<file path="src/rtl/wdg_kick_sched.sv">
// rtl/wdg_kick_sched.sv - task-supervised external watchdog kick scheduler
//
// Purpose: toggles the WDI pin of an external watchdog IC at a fixed rate, but
// only while every supervised task keeps checking in once per supervision
// window. A missed window (or a forced starve request) stops the kicking so the
// watchdog IC resets the board.
//
// Ports:
//   clk            system clock
//   rst_n          synchronous active-low reset
//   i_dog_en       1: supervise and kick, 0: idle (o_wdi held high)
//   i_task_mask    supervised-task mask, sampled at window end
//   i_task_alive   per-task heartbeat pulses (levels also accepted)
//   i_force_starve request to stop kicking immediately (honoured in RUN only)
//   o_wdi          WDI pin
//   o_state        0 IDLE, 1 STARTUP, 2 RUN, 3 STARVE
//   o_fault        sticky supervision failure / forced starvation flag
//   o_miss_tasks   tasks that missed the failing window
//   o_kick_cnt     saturating count of toggles since enable

module wdg_kick_sched #(
  parameter logic [24:0] HALF_PERIOD     = 25'd24900,
  parameter int          N_TASK          = 4,
  parameter int          WIN_TOGGLES     = 8,
  parameter int          STARTUP_TOGGLES = 64
) (
  input  logic              clk,
  input  logic              rst_n,
  input  logic              i_dog_en,
  input  logic [N_TASK-1:0] i_task_mask,
  input  logic [N_TASK-1:0] i_task_alive,
  input  logic              i_force_starve,
  output logic              o_wdi,
  output logic [1:0]        o_state,
  output logic              o_fault,
  output logic [N_TASK-1:0] o_miss_tasks,
  output logic [15:0]       o_kick_cnt
);

  typedef enum logic [1:0] {
    IDLE    = 2'd0,
    STARTUP = 2'd1,
    RUN     = 2'd2,
    STARVE  = 2'd3
  } state_t;

  // Toggle counter compares against "last" values so the final toggle of a
  // phase is recognised on the same edge that performs it.
  localparam logic [15:0] START_LAST = 16'(STARTUP_TOGGLES - 1);
  localparam logic [15:0] WIN_LAST   = 16'(WIN_TOGGLES - 1);

  state_t            state_q, state_d;
  logic [24:0]       cnt_q, cnt_d;
  logic [15:0]       tog_q, tog_d;
  logic [N_TASK-1:0] seen_q, seen_d;
  logic              wdi_q, wdi_d;
  logic              fault_q, fault_d;
  logic [N_TASK-1:0] miss_q, miss_d;
  logic [15:0]       kick_q, kick_d;

  logic              terminal;
  logic [24:0]       cnt_next;
  logic [15:0]       kick_inc;
  logic [N_TASK-1:0] hit;

  always_comb begin
    state_d  = state_q;
    cnt_d    = cnt_q;
    tog_d    = tog_q;
    seen_d   = seen_q;
    wdi_d    = wdi_q;
    fault_d  = fault_q;
    miss_d   = miss_q;
    kick_d   = kick_q;

    terminal = (cnt_q == HALF_PERIOD);
    cnt_next = terminal ? 25'd0 : cnt_q + 25'd1;
    kick_inc = (kick_q == 16'hFFFF) ? kick_q : kick_q + 16'd1;
    // A heartbeat on the window-end clock itself still counts for that window.
    hit      = seen_q | i_task_alive;

    if (!i_dog_en) begin
      state_d = IDLE;
    end else begin
      case (state_q)
        IDLE: begin
          state_d = STARTUP;
          cnt_d   = '0;
          tog_d   = '0;
          seen_d  = '0;
          wdi_d   = 1'b0;
          fault_d = 1'b0;
          miss_d  = '0;
          kick_d  = '0;
        end
        STARTUP: begin
          cnt_d = cnt_next;
          if (terminal) begin
            wdi_d  = ~wdi_q;
            kick_d = kick_inc;
            if (tog_q == START_LAST) begin
              state_d = RUN;
              tog_d   = '0;
              seen_d  = '0;
            end else begin
              tog_d = tog_q + 16'd1;
            end
          end
        end
        RUN: begin
          if (i_force_starve) begin
            // Overrides anything else this clock, including a passing window end.
            state_d = STARVE;
            fault_d = 1'b1;
            miss_d  = '0;
          end else begin
            cnt_d  = cnt_next;
            seen_d = hit;
            if (terminal) begin
              if (tog_q == WIN_LAST) begin
                if ((hit & i_task_mask) == i_task_mask) begin
                  wdi_d  = ~wdi_q;
                  kick_d = kick_inc;
                  tog_d  = '0;
                  seen_d = '0;
                end else begin
                  state_d = STARVE;
                  fault_d = 1'b1;
                  miss_d  = i_task_mask & ~hit;
                end
              end else begin
                wdi_d  = ~wdi_q;
                kick_d = kick_inc;
                tog_d  = tog_q + 16'd1;
              end
            end
          end
        end
        default: begin
          // STARVE: everything frozen until the enable drops.
        end
      endcase
    end
  end

  always_ff @(posedge clk) begin
    if (!rst_n) begin
      state_q <= IDLE;
      cnt_q   <= '0;
      tog_q   <= '0;
      seen_q  <= '0;
      wdi_q   <= 1'b0;
      fault_q <= 1'b0;
      miss_q  <= '0;
      kick_q  <= '0;
    end else begin
      state_q <= state_d;
      cnt_q   <= cnt_d;
      tog_q   <= tog_d;
      seen_q  <= seen_d;
      wdi_q   <= wdi_d;
      fault_q <= fault_d;
      miss_q  <= miss_d;
      kick_q  <= kick_d;
    end
  end

  // Only combinational output: the pin idles high whenever supervision is off.
  assign o_wdi        = (state_q == IDLE) | wdi_q;
  assign o_state      = state_q;
  assign o_fault      = fault_q;
  assign o_miss_tasks = miss_q;
  assign o_kick_cnt   = kick_q;

endmodule

</file>
<file path="config.mk">
export PLATFORM = asap7
export DESIGN_NAME = wdg_kick_sched
export DESIGN_NICKNAME = d
export VERILOG_FILES = /design/src/rtl/wdg_kick_sched.sv
export SDC_FILE = /design/constraint.sdc
export NUM_CORES = 1
export LEC_CHECK = 0
export BUFFER_PORTS_ARGS = -buffer_cell BUFx2_ASAP7_75t_R
export CAP_MARGIN = 20
export CORE_AREA = 1 1 13.4 13.6
export CORNER = TC
export CTS_BUF_LIST = BUFx4_ASAP7_75t_R BUFx8_ASAP7_75t_R BUFx16f_ASAP7_75t_R
export CTS_CLUSTER_SIZE = 24
export DETAILED_ROUTE_END_ITERATION = 12
export DIE_AREA = 0 0 14.4 14.6
export SLEW_MARGIN = 20
export SYNTH_ARGS = -nofsm -noshare
export SYNTH_HDL_FRONTEND = slang
export SYNTH_SLANG_ARGS = --single-unit
</file>
<file path="constraint.sdc">
# times in ps, capacitances in fF
create_clock -name clk -period 340 [get_ports clk]
set_input_delay 17 -clock clk [delete_from_list [all_inputs] [get_ports clk]]
set_output_delay 17 -clock clk [all_outputs]
set_load 1 [all_outputs]
</file>
==> impl_metrics.toml, run 1 <==
[global_route]
grt_pass1_vias = 4405
grt_max_degree = 33
grt_use_total = 0.07516
grt_pass1_wl_um = 2067
grt_overflow = 0

[min_path]
hold_depth = 4
worstHoldStart = "i_dog_en"
holdCritPathClass = "input port to flop"
hold_path_end = "o_state[1]"

[cts]
cts_tree = "built"
numCtsBuffers = 9
htree_levels = 3
clk_path_buf_depth = 2
path_clk_slew_ps = 23
clk-insertion-delay-late_ps = 64
clockRootBuffer = "BUFx4"
clock-sinks = 69

[drt]
dr_wl_m4_um = 91
routed.top_layer = "M5"
wl_m2_um = 540
vias = 4900
wire_per_inst_um = 1.932
dr.first_iter.drc_count = 128
drc = 0
ant_nets = 0
wirelength_um = 1306
viasPerCell = 7.249
dr.pass1.iters = 3
routed-wl-m3_um = 640

[sta]
finClkSkew_ps = 4.384
hold_viol_final = 0
tightest_slew_ps = 101.2
timing.fmax_ghz = 2.983
timing.setup.tns_ps = 0
setup_ws_ps = 4.740
drv_slew = 0
fin_crit_ps = 335.3
rsz0062_at_grt = "true"
relSlewSlack = 0.6836
finalSetupViolCount = 0
finalCritPeriodShare = 0.9861

[power]
p_int_mw = 0.3732
net-switching-power_mw = 0.1271
cellPowerDensity_nw_per_um2 = 7014
power_mw = 0.5004
power.leakage_nw = 74.50
p_seq_frac = 0.489
p_comb_frac = 0.114
switching_share = 0.2541
ir_drop_mv = 2.065
clkPwrFrac = 0.397

[layout]
drive_gt1_frac = 0.4212
n_antenna_cell = 0
nets = 591
fillers = 778
ff_latch_area_um2 = 20.12
multi_input_area_um2 = 35.27
fin_util = 0.4645
syn_to_final_growth_pct = 19.02

[synthesis]
syn_inst = 491
yosysUniqueCellTypes = 35
ys_seq_area_frac = 0.3357
synth-seq-cells = 69
syn_area_um2 = 59.94
syn_avg_cell_area_um2 = 0.1221
syn_nets = 503
ys_warn_count = 1

[critical_path]
cpPeakStageDelay_ps = 69
crit_fanout = 7
cp_cell_sequence = "AND4x1, AND5x1, AND4x1, BUFx3, AOI21x1, BUFx6f, OR3x1, OA211x2"
reg2reg_from = "cnt_q[0]"
cpMostUsedCell = "AND4x1"
crit_type = "flop to flop"
r2r_cells = 8
crit_slowest_cell = "DFFHQNx1"
worst_ep_required_time_ps = 399
crit_family = "simple AND/OR/NAND/NOR gates"
reg2reg_slack_ps = 5
endpoint_kind = "flop"
crit_buf_inv = 2
cp.arrival_ps = 394
cp-start-kind = "flop"
reg2reg_to = "o_kick_cnt[10]"

[die]
start_util = 0.3903
core-area_um2 = 153.6
rows = 46
die-area_um2 = 210.2
die_y_um = 14.60
die_x_um = 14.40
io_pins = 36

[outcome]
status = "finished, final reports clean"

[placed_design]
port_buffers = 35
hpwl_um = 937.9
place_ws_ps = -8.519
place.gp.congestion = 0.5441

[run]
maxCapViolCount = 0
## sequential cells by signal, indices dropped and copies added (netlist names)
register      flops
cnt_q            25
o_fault           1
o_kick_cnt       16
o_miss_tasks      4
o_state           2
seen_q            4
tog_q            16
wdi_q             1
## stage by stage
stage / instance area (um2) / hold WS, ps / cells
4_1_cts: 70.45 / 0.6675 / 668
3_5_place_dp: 67.90 / 54.80 / 646
6_report: 71.34 / 4.298 / 676
3_3_place_gp: 67.90 / 53.74 / 646
2_1_floorplan: 60.01 / 41.66 / 491
5_1_grt: 71.34 / 0.2843 / 676
## worst register-to-register path, stage delays in order, from the launching register on
cell and delay [ps]:
DFFHQNx1 69, AND4x1 39, AND5x1 42, AND4x1 38, BUFx3 26, AOI21x1 20
BUFx6f 28, OR3x1 32, OA211x2 37
## synthesized netlist by cell type (all sizes together)
library cell,n,area share
DFFHQN,69,0.34
INV,58,0.043
AND3,43,0.063
AND2,36,0.054
OA21,36,0.061
OR3,32,0.047
AND4,25,0.043
BUF,25,0.035
NOR2,22,0.032
OAI21,17,0.033
AO21,16,0.024
OA211,16,0.031
OR4,15,0.027
AND5,12,0.023
NAND2,11,0.016
OR5,9,0.018
XOR2,9,0.024
AO32,8,0.016
OR2,7,0.010
AO221,6,0.015
AOI21,5,0.0097
XNOR2,4,0.011
NOR3,3,0.0080
OA31,3,0.011
AO33,2,0.0049
AO211,1,0.0039
OA22,1,0.0024
## power by group through the flow
stage	Sequential [mW]	Clock [mW]	Combinational, mW
floorplan	0.255	0	0.0432
global placement	0.255	0	0.0544
detailed placement	0.255	0	0.0548
CTS	0.245	0.201	0.0559
global route	0.245	0.209	0.0601
finish	0.245	0.198	0.0573
## routing by layer
metal  track usage  up-vias
M1               -     1958
M5         0.02569        0
M7               0        -
M6               0        0
M4         0.01870       35
M3          0.1484      227
M2          0.1722     2680
## placed cells by master (no fill, tap or decap), types with 2 or more instances in the layout
cell      count
AO21x1       12
AO32x1        8
NOR2x1       22
AND5x1       12
DFFHQNx1     69
NAND2x1      11
XNOR2x2       4
BUFx2        39
AO33x2        2
AND2x2       35
BUFx4        10
BUFx16f       2
OR3x1        31
AO221x1       6
OR5x1         9
BUFx3        56
XOR2x2        9
OR4x2         5
OR4x1        10
OAI21x1      17
INVx2         3
AND3x1       42
NOR3x1        3
AOI21x1       5
AND4x1       25
AO21x2        4
INVx1        56
OA211x2      16
BUFx6f        6
OA21x2       37
OA31x2        3
OR2x2         7
## cell families (layout without fill, tap and decap cells)
logic type / count (synthesis) / after routing / synth area share
DFF: 69 / 69 / 0.3357
xor gates and xnor gates: 13 / 13 / 0.03478
AOI/OAI and AO/OA: 111 / 112 / 0.2119
and+or+nand+nor: 215 / 215 / 0.3398
buffers and inverters: 83 / 175 / 0.07784
## layout make-up
class | count | share of cell area
Multi-Input combinational cell | 340 | 0.4944
Inverter | 58 | 0.03597
Sequential cell | 69 | 0.2820
Clock inverter | 3 | 0.003474
Timing Repair Buffer | 101 | 0.1208
Clock buffer | 13 | 0.02575
Tap cell | 92 | 0.03760
## repair_timing
item	4_1_cts	5_1_grt
endpoints found under the setup margin	15	12
hold endpoints to repair	4	0
hold buffers	4	0
pin swaps	0	6
resized for setup	0	3
setup buffers	2	6
gates cloned	0	2
## how the worst max path moves through the flow
stage / start / end / slack, ps / depth (start not counted)
floorplan: cnt_q[3] / cnt_q[23] / -3 / 7
global placement: cnt_q[1] / tog_q[13] / -5 / 7
detailed placement: cnt_q[1] / tog_q[13] / -9 / 7
CTS: cnt_q[0] / tog_q[5] / 0.5 / 7
global route: cnt_q[0] / o_kick_cnt[10] / -3 / 8
finish: cnt_q[0] / o_kick_cnt[10] / 5 / 8
Power figures use the tool's default switching activity.
==> run 2: changes to the inputs <==
Settings changed: CORE_AREA 1 1 13.4 13.6 to 1 1 16.6 16.8, DIE_AREA 0 0 14.4 14.6 to 0 0 17.6 17.8.
==> impl_metrics.toml, run 2 (synthesized netlist as in run 1, its figures left out) <==
[layout]
layout_commonest_cell = "DFFHQNx1"
nets = 606
n_antenna_cell = 0
finalNonFillerCells = 715
layout_common_cells = "DFFHQNx1, BUFx3, INVx1, AND3x1, BUFx2"
largest_reg_flops = 25
syn_to_final_growth_pct = 22.01
drive_gt1_frac = 0.4374
regMostFlops = "cnt_q"
design_area_um2 = 73.13
fin_util = 0.3003

[critical_path]
crit_buf_inv = 2
crit_family = "simple AND/OR/NAND/NOR gates"
endpoint_kind = "flop"
r2r_cells = 8
reg2reg_to = "o_kick_cnt[0]"
cpMostUsedCell = "BUFx6f"
crit_fanout = 6
reg2reg_from = "cnt_q[3]"
cp-start-kind = "flop"
cpPeakStageDelay_ps = 64
reg2reg_slack_ps = 3
cp.arrival_ps = 395
crit_type = "flop to flop"
crit_slowest_cell = "DFFHQNx1"
worst_ep_required_time_ps = 398
cp_cell_sequence = "AND4x1, AND5x1, AND4x2, BUFx6f, OAI21x1, BUFx6f, OR3x1, OA211x2"

[placed_design]
hpwl_um = 985.6
place.gp.congestion = 0.5578
place_ws_ps = -8.311
dp_cells = 682
placed_cell_area_um2 = 69.77
port_buffers = 35

[cts]
path_clk_slew_ps = 23
clockRootBuffer = "BUFx4"
clock-sinks = 69
cts_tree = "built"
numCtsBuffers = 9
clk_path_buf_depth = 2
clk-insertion-delay-late_ps = 64
htree_levels = 3

[sta]
timing.setup.tns_ps = 0
tightest_slew_ps = 112.1
finalSetupViolCount = 0
setup_ws_ps = 3.394
relSlewSlack = 0.6496
hold_slack_ps = 4.217
rsz0062_at_grt = "true"
finClkSkew_ps = 4.224
timing.fmax_ghz = 2.971
finalCritPeriodShare = 0.9900
hold_viol_final = 0
drv_slew = 0
fin_crit_ps = 336.6

[die]
start_util = 0.2461
io_pins = 36
core-area_um2 = 243.5
die_x_um = 17.60
die-area_um2 = 313.3
die_y_um = 17.80
rows = 58

[drt]
drc = 0
dr_wl_m4_um = 103
wire_per_inst_um = 1.884
wirelength_um = 1347
wl_m2_um = 633
dr.first_iter.drc_count = 105
vias = 4868
viasPerCell = 6.808
dr.pass1.iters = 3
ant_nets = 0
routed-wl-m3_um = 593

[power]
power.leakage_nw = 77.35
power_mw = 0.4758
ir_drop_mv = 2.083
cellPowerDensity_nw_per_um2 = 6506

[min_path]
worstHoldStart = "i_dog_en"
hold_path_end = "o_state[1]"
holdCritPathClass = "input port to flop"
hold_depth = 4

[global_route]
grt_pass1_wl_um = 2109
grt_overflow = 0
grt_use_total = 0.05234
grt_pass1_vias = 4352
grt_max_degree = 24

[run]
maxCapViolCount = 0

[outcome]
status = "finished, final reports clean"
[run 2: cell types whose count changed in the layout (fill, tap and decap cells not counted), sizes merged]
cell,previous run,this run
BUF,114,132
INV,61,59
OA21,37,36
[run 2: timing repair]
action / in CTS / in global routing
setup buffers: 1 / 12
pin swaps: 1 / 7
hold buffers: 4 / 0
resized for setup: 1 / 2
endpoints found under the setup margin: 20 / 22
hold endpoints to repair: 4 / 0
[run 2: final cells by class]
type | instances | area, um2
Fill cell | 1128 | 170.4
Multi-Input combinational cell | 339 | 35.18
Sequential cell | 69 | 20.12
Timing Repair Buffer | 117 | 10.15
Tap cell | 116 | 3.383
Inverter | 58 | 2.566
Clock buffer | 15 | 1.677
Clock inverter | 1 | 0.05832
[run 2: worst max path at each step]
| stage | start | endpoint | cells past startpoint |
|---|---|---|---|
| finish | cnt_q[3] | o_kick_cnt[0] | 8 |
| global route | cnt_q[3] | o_kick_cnt[0] | 8 |
| CTS | cnt_q[5] | cnt_q[23] | 7 |
| detailed placement | cnt_q[3] | o_kick_cnt[10] | 8 |
| global placement | cnt_q[5] | cnt_q[23] | 7 |
| floorplan | cnt_q[3] | cnt_q[23] | 7 |
[run 2: power breakdown]
group          leakage (nW)  switching [mW]  internal (mW)
clock                  2.08          0.0846         0.0883
combinational          60.1          0.0326         0.0258
sequential             15.1         0.00215          0.242
total                  77.4           0.119          0.356
[run 2: per-layer routing]
layer / vias to the layer above / share of wire / GRT usage
M7: - / 0 / 0
M6: 0 / 0 / 0
M5: 0 / 0.012 / 0.01137
M4: 17 / 0.076 / 0.01910
M3: 211 / 0.44 / 0.09096
M2: 2654 / 0.47 / 0.1370
M1: 1986 / - / -
[run 2: worst reg2reg max path, stage by stage, from the launching register on]
cell and delay (ps):
DFFHQNx1 64, AND4x1 37, AND5x1 43, AND4x2 49, BUFx6f 25, OAI21x1 21
BUFx6f 30, OR3x1 28, OA211x2 34
==> run 3: changes to the inputs <==
Settings changed: ABC_AREA set to 1, CORE_AREA 1 1 16.6 16.8 to 1 1 18.5 18.7, DIE_AREA 0 0 17.6 17.8 to 0 0 19.5 19.7.
==> impl_metrics.toml, run 3 <==
[cts]
numCtsBuffers = 9
clk-insertion-delay-late_ps = 66
htree_levels = 3
clock-sinks = 69
clockRootBuffer = "BUFx4"
clk_path_buf_depth = 2
path_clk_slew_ps = 25
cts_tree = "built"

[global_route]
grt_use_total = 0.04831
grt_max_degree = 41
grt_overflow = 0
grt_pass1_vias = 5031
grt_pass1_wl_um = 2407

[placed_design]
port_buffers = 35
place_ws_ps = 6.255
hpwl_um = 1107
place.gp.congestion = 0.5321

[critical_path]
worst_ep_required_time_ps = 390
crit_fanout = 12
r2r_cells = 9
reg2reg_from = "tog_q[2]"
cp.arrival_ps = 370
crit_type = "flop to flop"
reg2reg_slack_ps = 20
cp-start-kind = "flop"
reg2reg_to = "tog_q[13]"
endpoint_kind = "flop"

[sta]
finClkSkew_ps = 4.488
tightest_slew_ps = 169.8
timing.fmax_ghz = 3.128
hold_viol_final = 0
finalSetupViolCount = 0
relSlewSlack = 0.4694
fin_crit_ps = 319.7
finalCritPeriodShare = 0.9404
rsz0062_at_grt = "false"
setup_ws_ps = 20.26
timing.setup.tns_ps = 0
drv_slew = 0

[die]
die_x_um = 19.50
core-area_um2 = 306.1
rows = 65
die-area_um2 = 384.2
start_util = 0.2470
io_pins = 36
die_y_um = 19.70

[run]
maxCapViolCount = 0

[power]
power.leakage_nw = 74.25
net-switching-power_mw = 0.1680
power_mw = 0.5333
clkPwrFrac = 0.350
p_int_mw = 0.3652
p_seq_frac = 0.465
ir_drop_mv = 1.708
p_comb_frac = 0.185
cellPowerDensity_nw_per_um2 = 6211
switching_share = 0.3151

[drt]
viasPerCell = 6.118
drc = 0
vias = 5188
dr_wl_m4_um = 79
dr.pass1.iters = 4
dr.first_iter.drc_count = 56
wirelength_um = 1447
routed-wl-m3_um = 727
wl_m2_um = 613
ant_nets = 0
wire_per_inst_um = 1.706

[outcome]
status = "finished, final reports clean"

[min_path]
worstHoldStart = "i_task_alive[3]"
holdCritPathClass = "input port to flop"
hold_depth = 5
hold_path_end = "seen_q[3]"

[layout]
n_antenna_cell = 0
syn_to_final_growth_pct = 13.56
layout_commonest_cell = "NAND2x1"
nets = 725
largest_reg_flops = 25
layout_common_cells = "NAND2x1, INVx1, NOR2x1, DFFHQNx1, AOI21x1"
regMostFlops = "cnt_q"
ff_latch_area_um2 = 20.14
multi_input_area_um2 = 49.40
fillers = 1428
drive_gt1_frac = 0.2256

[synthesis]
yosysMostFrequentCell = "NAND2x1"
yosysUniqueCellTypes = 30
ys_warn_count = 1
netlist_top_cells_count = "NAND2x1, INVx1, NOR2x1"
async_flop_share = 0
syn_avg_cell_area_um2 = 0.1167
syn_inst = 648
syn_area_um2 = 75.61
synthDominantCellAreaShare = 0.2661
synth-seq-cells = 69
syn_nets = 660
synth_flop_cell = "DFFHQNx1"
ys_top_cells_by_area = "DFFHQNx1, NAND2x1, NOR2x1"
synth_top_area_cell = "DFFHQNx1"
ys_seq_area_frac = 0.2661
run 3: changes by cell type in the layout (fill, tap and decap cells not counted), moves of 13 or more:
cell     before  now
OA21x2       36   12
NOR2x1       22   84
AND4x1       24    3
BUFx3        68   25
NAND2x1      11  106
AO21x1       12   25
AND3x1       42   26
AOI21x1       5   60
INVx1        56   88
NAND3x1       0   43
OR3x1        31   11
OA211x2      16    1
run 3: critical path, cell delays in order (launching register included):
cell	delay (ps)
DFFHQNx1	73
NOR3x2	41
NAND2x2	31
INVx1	16
AOI21x1	33
NOR2x1	21
BUFx3	38
AOI21x1	22
NAND2x1	12
AOI21x1	12
run 3: through the flow:
stage / util / hold WS [ps] / std cells / cell area, um2
2_1_floorplan: - / 20.09 / 648 / 75.61
3_3_place_gp: 0.2693 / 53.99 / 817 / 82.42
3_5_place_dp: 0.2693 / 53.96 / 817 / 82.42
4_1_cts: 0.2776 / 2.855 / 842 / 84.97
5_1_grt: 0.2805 / 3.984 / 848 / 85.86
6_report: 0.2805 / 4.967 / 848 / 85.86
run 3: power by group through the flow:
stage / clock, mW / sequential [mW] / combinational, mW
3_3_place_gp: 0 / 0.258 / 0.0900
3_5_place_dp: 0 / 0.258 / 0.0901
5_1_grt: 0.198 / 0.248 / 0.104
2_1_floorplan: 0 / 0.257 / 0.0753
6_report: 0.187 / 0.248 / 0.0987
4_1_cts: 0.191 / 0.248 / 0.0922
run 3: cell families (layout without fill, tap and decap cells):
kind of cell,count (synthesis),after routing,share of synthesized area
AO/OA/AOI/OAI,125,125,0.1828
XOR/XNOR,13,13,0.02757
flip-flops,69,69,0.2661
buffers and inverters,116,186,0.08214
AND/OR/NAND/NOR,325,325,0.4414
run 3: worst max-delay path by stage:
stage                        startpoint             to  slack (ps)  cells after the start
after floorplan           o_kick_cnt[0]  o_kick_cnt[7]          31                      9
after global placement         tog_q[1]  o_kick_cnt[8]           7                      9
after detailed placement     o_state[0]       tog_q[0]           6                      9
after CTS                      tog_q[1]  o_kick_cnt[8]         0.4                      9
after global routing           tog_q[2]      seen_q[2]           2                      9
final                          tog_q[2]      tog_q[13]          20                      9
run 3: timing repair:
| item | CTS | global route |
|---|---|---|
| gates resized for setup | 0 | 3 |
| endpoints found under the hold margin | 11 | 0 |
| hold buffers | 9 | 0 |
| endpoints found under the setup margin | 0 | 36 |
| setup buffers | 0 | 6 |
run 3: cell type report:
| cell class | count | share of cell area |
|---|---|---|
| Clock inverter | 5 | 0.005604 |
| Sequential cell | 69 | 0.2345 |
| Clock buffer | 11 | 0.01647 |
| Multi-Input combinational cell | 463 | 0.5753 |
| Inverter | 94 | 0.04924 |
| Timing Repair Buffer | 76 | 0.07472 |
| Tap cell | 130 | 0.04415 |
run 3: metal layers:
layer / global-route usage / part of all wire
M7: 0 / 0
M6: 0 / 0
M5: 0.008646 / 0.019
M4: 0.01476 / 0.055
M3: 0.1012 / 0.50
M2: 0.1085 / 0.42
